File: config.mk
export PLATFORM = ihp-sg13g2
export DESIGN_NAME = uart_tx_sched
export DESIGN_NICKNAME = d
export VERILOG_FILES = /design/src/rtl/uart_tx_sched.sv
export SDC_FILE = /design/constraint.sdc
export NUM_CORES = 1
export LEC_CHECK = 0
export BUFFER_PORTS_ARGS = -buffer_cell sg13g2_buf_4
export CORE_ASPECT_RATIO = 0.9
export CORE_MARGIN = 22
export CORE_UTILIZATION = 55
export DETAILED_ROUTE_END_ITERATION = 16
export PLACE_DENSITY = 0.9
export SLEW_MARGIN = 0
export SYNTH_ARGS = -nofsm -noshare
export SYNTH_HDL_FRONTEND = slang
export SYNTH_SLANG_ARGS = --single-unit
File: constraint.sdc
create_clock -name clk_in -period 1.5 [get_ports clk_in]
set_input_delay 0.075 -clock clk_in [delete_from_list [all_inputs] [get_ports clk_in]]
set_output_delay 0.075 -clock clk_in [all_outputs]
set_load 0.02 [all_outputs]
File: src/rtl/uart_tx_sched.sv
// uart_tx_sched: two-requester round-robin UART transmit scheduler with 8N1 framing.
//
// Ports:
//   clk_in   system clock
//   rst_n    asynchronous active-low reset
//   req      per-requester transmit request, level-sensitive
//   data0    byte from requester 0, latched on its grant edge
//   data1    byte from requester 1, latched on its grant edge
//   grant    one-hot single-cycle pulse marking the cycle the byte was latched
//   busy     high from the grant cycle up to, not including, the done cycle
//   done     single-cycle pulse when the stop bit completes
//   tx       serial line, idle high
//
// Bit timing comes from a baud-enable counter; everything runs on clk_in.

module uart_tx_sched #(
    parameter int unsigned BAUD_DIV = 1736
) (
    input  logic       clk_in,
    input  logic       rst_n,
    input  logic [1:0] req,
    input  logic [7:0] data0,
    input  logic [7:0] data1,
    output logic [1:0] grant,
    output logic       busy,
    output logic       done,
    output logic       tx
);

    localparam int unsigned CntW = $clog2(BAUD_DIV);
    localparam logic [CntW-1:0] CntMax = CntW'(BAUD_DIV - 1);

    typedef enum logic [1:0] {StIdle, StStart, StData, StStop} state_e;

    state_e          state_q, state_d;
    logic [CntW-1:0] cnt_q, cnt_d;
    logic [2:0]      bit_q, bit_d;
    logic [7:0]      shift_q, shift_d;
    logic            last_q, last_d;
    logic            tx_q, tx_d;
    logic [1:0]      grant_q, grant_d;
    logic            busy_q, busy_d;
    logic            done_q, done_d;

    logic bit_end;
    logic winner;

    assign bit_end = (cnt_q == CntMax);
    // On a tie the requester that was not granted last wins; otherwise the sole requester.
    assign winner  = (req == 2'b11) ? ~last_q : req[1];

    always_ff @(posedge clk_in or negedge rst_n) begin
        if (!rst_n) begin
            state_q <= StIdle;
            cnt_q   <= '0;
            bit_q   <= '0;
            shift_q <= '0;
            last_q  <= 1'b1;
            tx_q    <= 1'b1;
            grant_q <= 2'b00;
            busy_q  <= 1'b0;
            done_q  <= 1'b0;
        end else begin
            state_q <= state_d;
            cnt_q   <= cnt_d;
            bit_q   <= bit_d;
            shift_q <= shift_d;
            last_q  <= last_d;
            tx_q    <= tx_d;
            grant_q <= grant_d;
            busy_q  <= busy_d;
            done_q  <= done_d;
        end
    end

    // Next-state logic; tx_d is the line level for the state being entered, so tx
    // is registered yet changes on the same edge as the state.
    always_comb begin
        state_d = state_q;
        cnt_d   = cnt_q;
        bit_d   = bit_q;
        shift_d = shift_q;
        last_d  = last_q;
        tx_d    = 1'b1;
        grant_d = 2'b00;
        done_d  = 1'b0;

        if (state_q != StIdle) begin
            cnt_d = bit_end ? '0 : cnt_q + CntW'(1);
        end

        unique case (state_q)
            StIdle: begin
                if (req != 2'b00) begin
                    grant_d = winner ? 2'b10 : 2'b01;
                    shift_d = winner ? data1 : data0;
                    last_d  = winner;
                    cnt_d   = '0;
                    state_d = StStart;
                    tx_d    = 1'b0;
                end
            end
            StStart: begin
                tx_d = 1'b0;
                if (bit_end) begin
                    state_d = StData;
                    bit_d   = 3'd0;
                    tx_d    = shift_q[0];
                end
            end
            StData: begin
                tx_d = shift_q[0];
                if (bit_end) begin
                    shift_d = shift_q >> 1;
                    if (bit_q == 3'd7) begin
                        state_d = StStop;
                        tx_d    = 1'b1;
                    end else begin
                        bit_d = bit_q + 3'd1;
                        tx_d  = shift_q[1];
                    end
                end
            end
            StStop: begin
                tx_d = 1'b1;
                if (bit_end) begin
                    state_d = StIdle;
                    done_d  = 1'b1;
                end
            end
            default: begin
                state_d = StIdle;
            end
        endcase

        busy_d = (state_d != StIdle);
    end

    assign grant = grant_q;
    assign busy  = busy_q;
    assign done  = done_q;
    assign tx    = tx_q;

endmodule

# == Word-level counts from Yosys, hierarchy flattened ==
# Index checks and enable logic that the tools add are counted.
# word_totals
ff_bits,30
elab_cells,60
# op_classes
addsub,2
eq_ne,10
muxes,29
n_bitwise,1
reduce_logical,9
# op_table
operator,count
11-bit 2-to-1 mux,4
8-bit 2-to-1 mux,3
2-bit 2-to-1 mux,8
8-bit case mux with 2 select lines,1
"11-bit by 1-bit adder with 11-bit output, second input constant",1
"11-bit == test, second input constant",1
2-bit nonzero test,5
3-bit 2-to-1 mux,3
"2-bit != test, second input constant",4
2-bit case mux with 4 select lines,1
1-bit 2-to-1 mux,7
"2-bit == test, second input constant",3
3-bit case mux with 2 select lines,1
1-bit case mux with 4 select lines,1
4-bit AND reduction,1
"3-bit by 1-bit adder with 3-bit output, second input constant",1
"3-bit == test, second input constant",1
3-bit AND reduction,1
"2-bit by 1-bit == test with 1-bit output, second input constant",1
2-bit logical NOT,1
2-bit AND reduction,1
1-bit NOT,1

# == Logic depth before layout (Yosys ltp) ==
# Gate-level depths: netlist of the first run.
# depth
ltp_word,5
mapped_depth,7
mapped_depth_nobuf,5

# == Worst setup path before layout of the first run ==
# No wires, ideal clock.
# synth_timing
path_type,flip-flop to flip-flop
from,register cnt_q[6]
to,register bit_q[0]
setup_ps,120
arrival_ps,994
required_ps,1380
slack_ps,386
stages_incl_launch_ff,6
n_path_buf,0
period_less_slack_ps,1114
cell_sequence,dfrbpq_1 -> nand2_2 -> nor4_2 -> and3_1 -> or2_1 -> and4_1
# synth_between
elab_chain_len,3
elab_cells_between_ends,4
# synth_rtl
item,line_no,source
from (decl),36,"logic [CntW-1:0] cnt_q, cnt_d;"
from (signal assigned),65,cnt_q <= cnt_d;
11-bit == test (*),48,assign bit_end = (cnt_q == CntMax);
2-bit != test (no source line),-,
4-bit AND reduction (no source line) (*),-,
to (signal assigned),66,bit_q <= bit_d;
to (decl),37,"logic [2:0] bit_q, bit_d;"
# Mark *: on every way between the ends. The rest lies on a longest branch, timed or not.
# A chain may end at the register's enable or synchronous reset.

# == Worst setup path after layout of the first run ==
# layout_timing
from,register cnt_q[0]
to,register bit_q[1]
# The elaborated chain is that of the path after synthesis.

==> results.toml, run 1 <==
[run_status]
outcome = "complete, no violations"

[setup_path]
cp-start-kind = "register"
cp_slowest_cell = "dfrbpq_1"
crit_buf_inv = 0
path_max_fanout = 6
r2r_slack_ps = 220
crit_family = "simple AND/OR/NAND/NOR gates"
cp_data_arrival_time_ps = 1360
path_class = "register to register"
slowest_delay_ps = 240
required_ps = 1580
crit_path_frequent_cell = "nand3_1"
cp_cell_sequence = "nand3_1 -> or4_1 -> nor4_1 -> nand3_1 -> a221oi_1"
endpoint_kind = "register"

[flow_run]
cap_viol_max_count = 0

[die]
core_region_area_um2 = 5190
die_w_um = 121
rows = 18
start_util_pct = 56.3
die_h_um = 113
io_pins = 25
fp.dieArea_um2 = 13700
n_tap_cell = 0

[sta]
skew_ps = 2.58
finalHoldViolCount = 0
worst_pin_slew_ps = 352
fin_crit_sh_pct = 85.1
tns_ps = 0
holdWs_ps = 72.1
rsz0062_at_grt = "false"
setup_viol_count_final = 0
drv_fanout = 0
period_needed_ps = 1280
fmax_mhz = 784
maxSlewHeadroom_pct = 86.0
slew_viol_final = 0

[synth]
syn_inst = 162
ys_ff_latch = 30
ys_top_cells_by_area = "dfrbpq_1, mux2_1, o21ai_1"
synthDistinctLibCells = 30
synthesis.nets = 182
ys_warn_count = 1
yosysMostFrequentCell = "dfrbpq_1"
synth_flop_cell = "dfrbpq_1"
syn_area_um2 = 2920
synth_area_leader_cell = "dfrbpq_1"
synth_common_cells = "dfrbpq_1, mux2_1, o21ai_1"
ys_seq_area_share_pct = 50.3
syn_area_per_cell_um2 = 18.0
synth_top_area_share_pct = 50.3

[detailed_routing]
drt-pass1-iter-count = 4
drc = 0
via_count = 1350
wl_mm = 5.34
drt_iter0_markers = 83
postRouteAntennaNets = 0
routedWlPerCell_um = 26.3
drt-vias-per-instance = 6.65

[global_routing]
antenna_found_initial = 0
grt_first_pass_wirelength_mm = 8.34
grt.overflow.total = 0
grtUsageTotal_pct = 5.83
grt_start_max_net_pins = 9
grt_pass1_vias = 1281

[pwr]
p_leak_nw = 128
vdd_drop_max_mv = 3.65
pwr_density_cell_nw_per_um2 = 767
totalPowerFinal_mw = 2.64

[cts]
cts_buffer_depth = 2
cts-htree-levels = 3
root_buffer = "buf_4"
cts_made_buffers = 9
clkLatencyLatePin_ps = 220
clock-sinks = 30
postCtsHoldBufs = 0
tritoncts = "built"
post-cts-setup-buffers = 0
cts_resized = 0
clk_pin_slew_ps = 40

[place]
postPlaceCellArea_um2 = 3300
dp.cells = 192
portBuffers = 24
post-dp-hpwl_mm = 4.13
globalplace.congestion = 0.505

[layout]
multi_input_area_um2 = 1350
diodes = 0
syn_to_final_growth_pct = 17.8
final_nets = 223
area.sequential_um2 = 1470
fin_area_um2 = 3440
finalNonFillerCells = 203
drive_gt1_share_pct = 19.7
fillers = 259

[min_path]
min_path_type = "primary input to asynchronous set/reset pin"
worst register-to-register path, delay by kind of cell (launching register included):
kind / cells / stage delay (ps)
AO/OA/AOI/OAI: 1 / 150
flip-flops: 1 / 240
AND/OR/NAND/NOR: 4 / 750
cells by family (layout without fill, tap and decap cells):
kind of cell	after synthesis	count (layout)	synth area share [%]
and+or+nand+nor	59	59	19.5
AOI/OAI and AO/OA	34	34	11.9
DFF	30	30	50.3
muxes	23	23	14.3
buffers and inverters	15	56	3.54
xor gates and xnor gates	1	1	0.497
layout make-up:
cell class	instances	share of cell area, %
inverters	10	1.58
clock buffers	9	3.80
clock inverters	2	0.316
multi-input cells	117	39.2
repair buffers	35	12.4
flip-flops and latches	30	42.7
worst paths after layout:
check / depth (start not counted) / to / from
setup / recovery: 5 / bit_q[1] / cnt_q[0]
hold / removal: 1 / cnt_q[9] / rst_n
setup reg to reg: 5 / bit_q[1] / cnt_q[0]
hold reg to reg: 2 / shift_q[7] / shift_q[7]
max in group asynchronous: 2 / shift_q[2] / rst_n
min in group clk_in: 4 / shift_q[7] / data0[7]
per-stage QoR:
stage	util, %	worst slack, ps
floorplan	-	386
global placement	63.6	290
detailed placement	63.6	243
CTS	66.3	216
global route	66.3	153
finish	66.3	224
power by group:
group	switching, mW	internal [mW]
Clock	0.179	0.222
Combinational	0.310	0.294
Sequential	0.163	1.47
registers in the layout, indices dropped and copies added (netlist names):
name	flops
shift_q	8
state_q	2
last_q	1
bit_q	3
grant	2
busy	1
cnt_q	11
done	1
tx	1
cell usage in the layout (no fill, tap or decap):
cell type and instances:
a22oi_1 2, or4_1 1, a21o_1 2, or3_1 1, nand2_2 3, nor3_1 3
o21ai_1 19, inv_1 12, nor4_2 1, nor2_1 9, buf_1 11, nand2b_1 3
and3_1 3, nor3_2 1, xor2_1 1, nor4_1 1, and4_1 3, nand2_1 11
and2_1 2, nor2_2 1, a221oi_1 4, nand4_1 3, a21oi_2 1, mux2_1 23
a21oi_1 6, or2_1 5, dfrbpq_1 30, buf_4 33, nand3_1 8
layer usage:
layer	routed length, µm	GRT usage (%)	up-vias
Metal1	-	-	688
Metal2	3140	16.9	611
Metal3	2010	7.58	51
Metal4	188	0.0714	0
Metal5	0	0	-
No activity file was read; power rests on OpenSTA's default activity.
==> run 2: changes to the inputs <==
--- a/config.mk
+++ b/config.mk
@@ -5,12 +5,12 @@
 export SDC_FILE = /design/constraint.sdc
 export NUM_CORES = 1
 export LEC_CHECK = 0
-export BUFFER_PORTS_ARGS = -buffer_cell sg13g2_buf_4
 export CORE_ASPECT_RATIO = 0.9
 export CORE_MARGIN = 22
 export CORE_UTILIZATION = 55
 export DETAILED_ROUTE_END_ITERATION = 16
-export PLACE_DENSITY = 0.9
+export DONT_BUFFER_PORTS = 1
+export PLACE_DENSITY = 0.84
 export SLEW_MARGIN = 0
 export SYNTH_ARGS = -nofsm -noshare
 export SYNTH_HDL_FRONTEND = slang
==> run 2 against run 1 <==
  * Sequential power barely moved
  * Register-to-register slack got worse by 30 ps
  * Largest power group unchanged
  * Critical path depth did not move
  * Non-clock buffer count fell by 23
==> results.toml, run 2 (same netlist as run 1, synthesis figures left out) <==
[die]
die_w_um = 121
rows = 18
die_h_um = 113
fp.dieArea_um2 = 13700
io_pins = 25
core_region_area_um2 = 5190
start_util_pct = 56.3
n_tap_cell = 0

[setup_path]
r2r_start = "cnt_q[6]"
endpoint_kind = "register"
critPathLaunch = "cnt_q[6]"
cp_data_arrival_time_ps = 1400
cp-start-kind = "register"
r2r-end = "bit_q[0]"
r2r_slack_ps = 190
path_max_fanout = 8
path_class = "register to register"
required_ps = 1590
rr_worst_depth = 5

[cts]
root_buffer = "buf_4"
tritoncts = "built"
clock-sinks = 30
cts_buffer_depth = 2
cts-htree-levels = 3
cts_made_buffers = 9
cts_resized = 0
clkLatencyLatePin_ps = 220
clk_pin_slew_ps = 40

[detailed_routing]
drt-vias-per-instance = 6.96
drt_iter0_markers = 72
wl_mm = 4.87
routedWlPerCell_um = 27.0
drt-pass1-iter-count = 4
postRouteAntennaNets = 0
drc = 0
via_count = 1252

[sta]
drv_fanout = 0
tns_ps = 0
setup_viol_count_final = 0
finalHoldViolCount = 0
rsz0062_at_grt = "false"
period_needed_ps = 1310
worst_pin_slew_ps = 378
maxSlewHeadroom_pct = 84.9
fmax_mhz = 764
fin_crit_sh_pct = 87.2
skew_ps = 6.39
slew_viol_final = 0

[layout]
finalNonFillerCells = 180
multi_input_area_um2 = 1350
most-common-layout-cells = "dfrbpq_1, mux2_1, o21ai_1"
final_nets = 200
fillers = 251
top_regs = "cnt_q (11), shift_q (8), bit_q (3)"
regMostFlops = "cnt_q"
area.sequential_um2 = 1470
syn_to_final_growth_pct = 6.46
largest_reg_flops = 11
final_common_cell = "dfrbpq_1"
drive_gt1_share_pct = 8.89
diodes = 0

[place]
globalplace.congestion = 0.458
portBuffers = 0
dp.cells = 163
post-dp-hpwl_mm = 3.68

[min_path]
min_path_type = "primary input to register"
holdCritStartpoint = "req[1]"
whs_path_depth = 3
min_to = "cnt_q[6]"

[global_routing]
grtUsageTotal_pct = 5.27
grt_pass1_vias = 1225
grt_start_max_net_pins = 31
antenna_found_initial = 0
grt.overflow.total = 0
grt_first_pass_wirelength_mm = 7.73

[run_status]
outcome = "complete, no violations"

[pwr]
vdd_drop_max_mv = 5.67
pwr_density_cell_nw_per_um2 = 827
p_leak_nw = 151

[flow_run]
cap_viol_max_count = 0
-- run 2: repair_timing --
item                                    4_1_cts  5_1_grt
setup buffers                                 0        0
hold buffers                                  1        0
hold endpoints to repair                     30        0
endpoints found under the setup margin        0        0
-- run 2: final cells by class --
class	instances	area share (%)
multi-input combinational	117	43.3
sequential	30	47.3
clock buffer	9	4.20
timing repair buffer	12	3.09
inverter	10	1.75
clock inverter	2	0.350
-- run 2: where the power goes --
part	switching, mW	internal (mW)
sequential	0.172	1.47
combinational	0.275	0.251
clock	0.180	0.223
-- run 2: stage by stage --
| step | hold slack (ps) | setup WS (ps) | power, mW | utilization, % | instance area (µm²) |
|---|---|---|---|---|---|
| final | 69.7 | 191 | 2.57 | 59.9 | 3110 |
| after global routing | 61.5 | 127 | 2.71 | 59.9 | 3110 |
| after CTS | 63.7 | 209 | 2.58 | 59.2 | 3070 |
| after detailed placement | 189 | 226 | 2.16 | 56.1 | 2920 |
| after global placement | 188 | 258 | 2.12 | 56.1 | 2920 |
| after floorplan | 172 | 386 | 2.03 | - | 2920 |
-- run 2: layer usage --
metal   vias up  GRT usage, %  wire length, µm
Metal1      642             -                -
Metal2      571          15.1             2850
Metal3       39          7.02             1860
Metal4        0             0              154
Metal5        -             0                0
-- run 2: worst max path at each step --
stage,cells past startpoint,endpoint
2_1_floorplan,5,bit_q[0]
3_3_place_gp,5,bit_q[1]
3_5_place_dp,5,bit_q[0]
4_1_cts,5,bit_q[0]
5_1_grt,5,bit_q[0]
6_report,5,bit_q[0]
-- run 2: worst max-delay path, stage by stage (launching register included) --
cell and delay (ps):
dfrbpq_1 240, nand2_2 90, nor4_2 350, and3_1 260
or2_1 100, and4_1 140
==> run 3: changes to the inputs <==
--- a/config.mk
+++ b/config.mk
@@ -6,7 +6,7 @@
 export NUM_CORES = 1
 export LEC_CHECK = 0
 export CORE_ASPECT_RATIO = 0.9
-export CORE_MARGIN = 22
+export CORE_MARGIN = 25
 export CORE_UTILIZATION = 55
 export DETAILED_ROUTE_END_ITERATION = 16
 export DONT_BUFFER_PORTS = 1
==> run 3 against run 2 <==
  * Fmax up 4.3%
  * Combinational power about the same
  * Worst hold slack worse by 13 ps
  * Utilization up 3.6 points
  * Non-clock buffer count unchanged
  * Via count down 0.72%
  * Critical path depth up 1
  * Die area up 11%
  * Sequential share of layout area about the same
  * Clock-buffer cell count unchanged
==> results.toml, run 3 (same netlist as run 1, synthesis figures left out) <==
[die]
core_region_area_um2 = 4900
die_w_um = 127
n_tap_cell = 0
io_pins = 25
start_util_pct = 59.6
rows = 17
die_h_um = 119
fp.dieArea_um2 = 15100

[min_path]
min_path_type = "primary input to register"
min_to = "cnt_q[0]"
holdCritStartpoint = "req[1]"
whs_path_depth = 3

[sta]
fin_crit_sh_pct = 83.6
setup_ws_ps = 245
slew_viol_final = 0
fmax_mhz = 797
period_needed_ps = 1250
rsz0062_at_grt = "false"
finalHoldViolCount = 0
skew_ps = 2.19
maxSlewHeadroom_pct = 85.4
tns_ps = 0
drv_fanout = 0
holdWs_ps = 56.3
worst_pin_slew_ps = 366
setup_viol_count_final = 0

[layout]
syn_to_final_growth_pct = 6.52
most-common-layout-cells = "dfrbpq_1, mux2_1, o21ai_1"
drive_gt1_share_pct = 9.44
final_common_cell = "dfrbpq_1"
regMostFlops = "cnt_q"
fillers = 236
fin_area_um2 = 3110
final_nets = 200
final_core_util_pct = 63.4
largest_reg_flops = 11
diodes = 0
top_regs = "cnt_q (11), shift_q (8), bit_q (3)"

[setup_path]
crit_family = "simple AND/OR/NAND/NOR gates"
cp_slowest_cell = "nor4_2"
endpoint_kind = "register"
cp-start-kind = "register"
cp_num_cells = 6
r2r-end = "cnt_q[6]"
slowest_delay_ps = 320
r2r_start = "cnt_q[6]"
path_class = "register to register"
required_ps = 1580
rr_worst_depth = 6
crit_buf_inv = 1
cp_cell_sequence = "nand2_2 -> nor4_2 -> buf_1 -> a21oi_1 -> a21oi_1 -> a21oi_1"
crit_path_frequent_cell = "a21oi_1"
r2r_slack_ps = 250
cp_data_arrival_time_ps = 1340
path_max_fanout = 7

[cts]
clk_pin_slew_ps = 40
cts_made_buffers = 9
tritoncts = "built"
cts-htree-levels = 3
clock-sinks = 30
cts_buffer_depth = 2
clkLatencyLatePin_ps = 210
post-cts-setup-buffers = 0
root_buffer = "buf_4"

[detailed_routing]
drt-pass1-iter-count = 4
postRouteAntennaNets = 0
via_count = 1243
wl_mm = 5.08
drc = 0
drt_iter0_markers = 150
wl_metal3_mm = 2.09
wl_metal4_um = 193
drt-vias-per-instance = 6.91
routedLengthmetal2_mm = 2.80
routedWlPerCell_um = 28.2

[flow_run]
cap_viol_max_count = 0

[pwr]
vdd_drop_max_mv = 8.10
p_seq_share_pct = 63.9
p_leak_nw = 130
p_comb_share_pct = 20.5
intPower_mw = 1.94
swShare_pct = 24.6
clockPowerShare_pct = 15.6
power_switching_uw = 634
pwr_density_cell_nw_per_um2 = 828

[global_routing]
grt.overflow.total = 0
grtUsageTotal_pct = 4.76
grt_pass1_vias = 1211
grt_first_pass_wirelength_mm = 7.78
grt_start_max_net_pins = 31
antenna_found_initial = 0

[place]
post-dp-hpwl_mm = 3.80
portBuffers = 0
globalplace.congestion = 0.477
dp_slack_ps = 259
postPlaceCellArea_um2 = 2920

[run_status]
outcome = "complete, no violations"
-- run 3: stage by stage --
stage,power [mW],instances
3_5_place_dp,2.16,163
2_1_floorplan,2.03,162
4_1_cts,2.58,175
5_1_grt,2.71,180
3_3_place_gp,2.12,163
6_report,2.58,180
-- run 3: final cells by class --
| class | instances | area (µm²) | area share, % |
|---|---|---|---|
| Timing Repair Buffer | 12 | 98.0 | 3.15 |
| Sequential cell | 30 | 1470 | 47.2 |
| Clock inverter | 2 | 10.9 | 0.350 |
| Clock buffer | 9 | 131 | 4.20 |
| Inverter | 10 | 54.4 | 1.75 |
| Multi-Input combinational cell | 117 | 1350 | 43.3 |
-- run 3: worst max-delay path by stage --
stage | from | endpoint | slack, ps
5_1_grt | cnt_q[0] | bit_q[1] | 100
3_3_place_gp | cnt_q[0] | bit_q[1] | 320
6_report | cnt_q[6] | cnt_q[6] | 250
2_1_floorplan | cnt_q[6] | bit_q[0] | 390
4_1_cts | cnt_q[0] | bit_q[1] | 260
3_5_place_dp | cnt_q[0] | bit_q[1] | 260
-- run 3: worst register-to-register path, delay by kind of cell (launching register included) --
family,cells,stage delay [ps]
and+or+nand+nor,2,410
AOI/OAI and AO/OA,3,300
DFF,1,240
buffers and inverters,1,170
-- run 3: power groups by stage --
stage,Combinational [mW],Sequential (mW),Clock [mW]
after CTS,0.525,1.64,0.415
after detailed placement,0.510,1.65,0
after floorplan,0.435,1.60,0
final,0.528,1.65,0.402
after global routing,0.587,1.67,0.449
after global placement,0.483,1.64,0
-- run 3: repair_timing --
item	in CTS	in global routing
endpoints found under the hold margin	30	0
gates resized for setup	0	0
setup endpoints to repair	0	0
hold buffers	1	0
-- run 3: per-layer routing --
metal | global-route usage, % | part of all wire, %
Metal5 | 0 | 0
Metal2 | 12.3 | 55
Metal3 | 7.26 | 41
Metal4 | 0 | 3.8
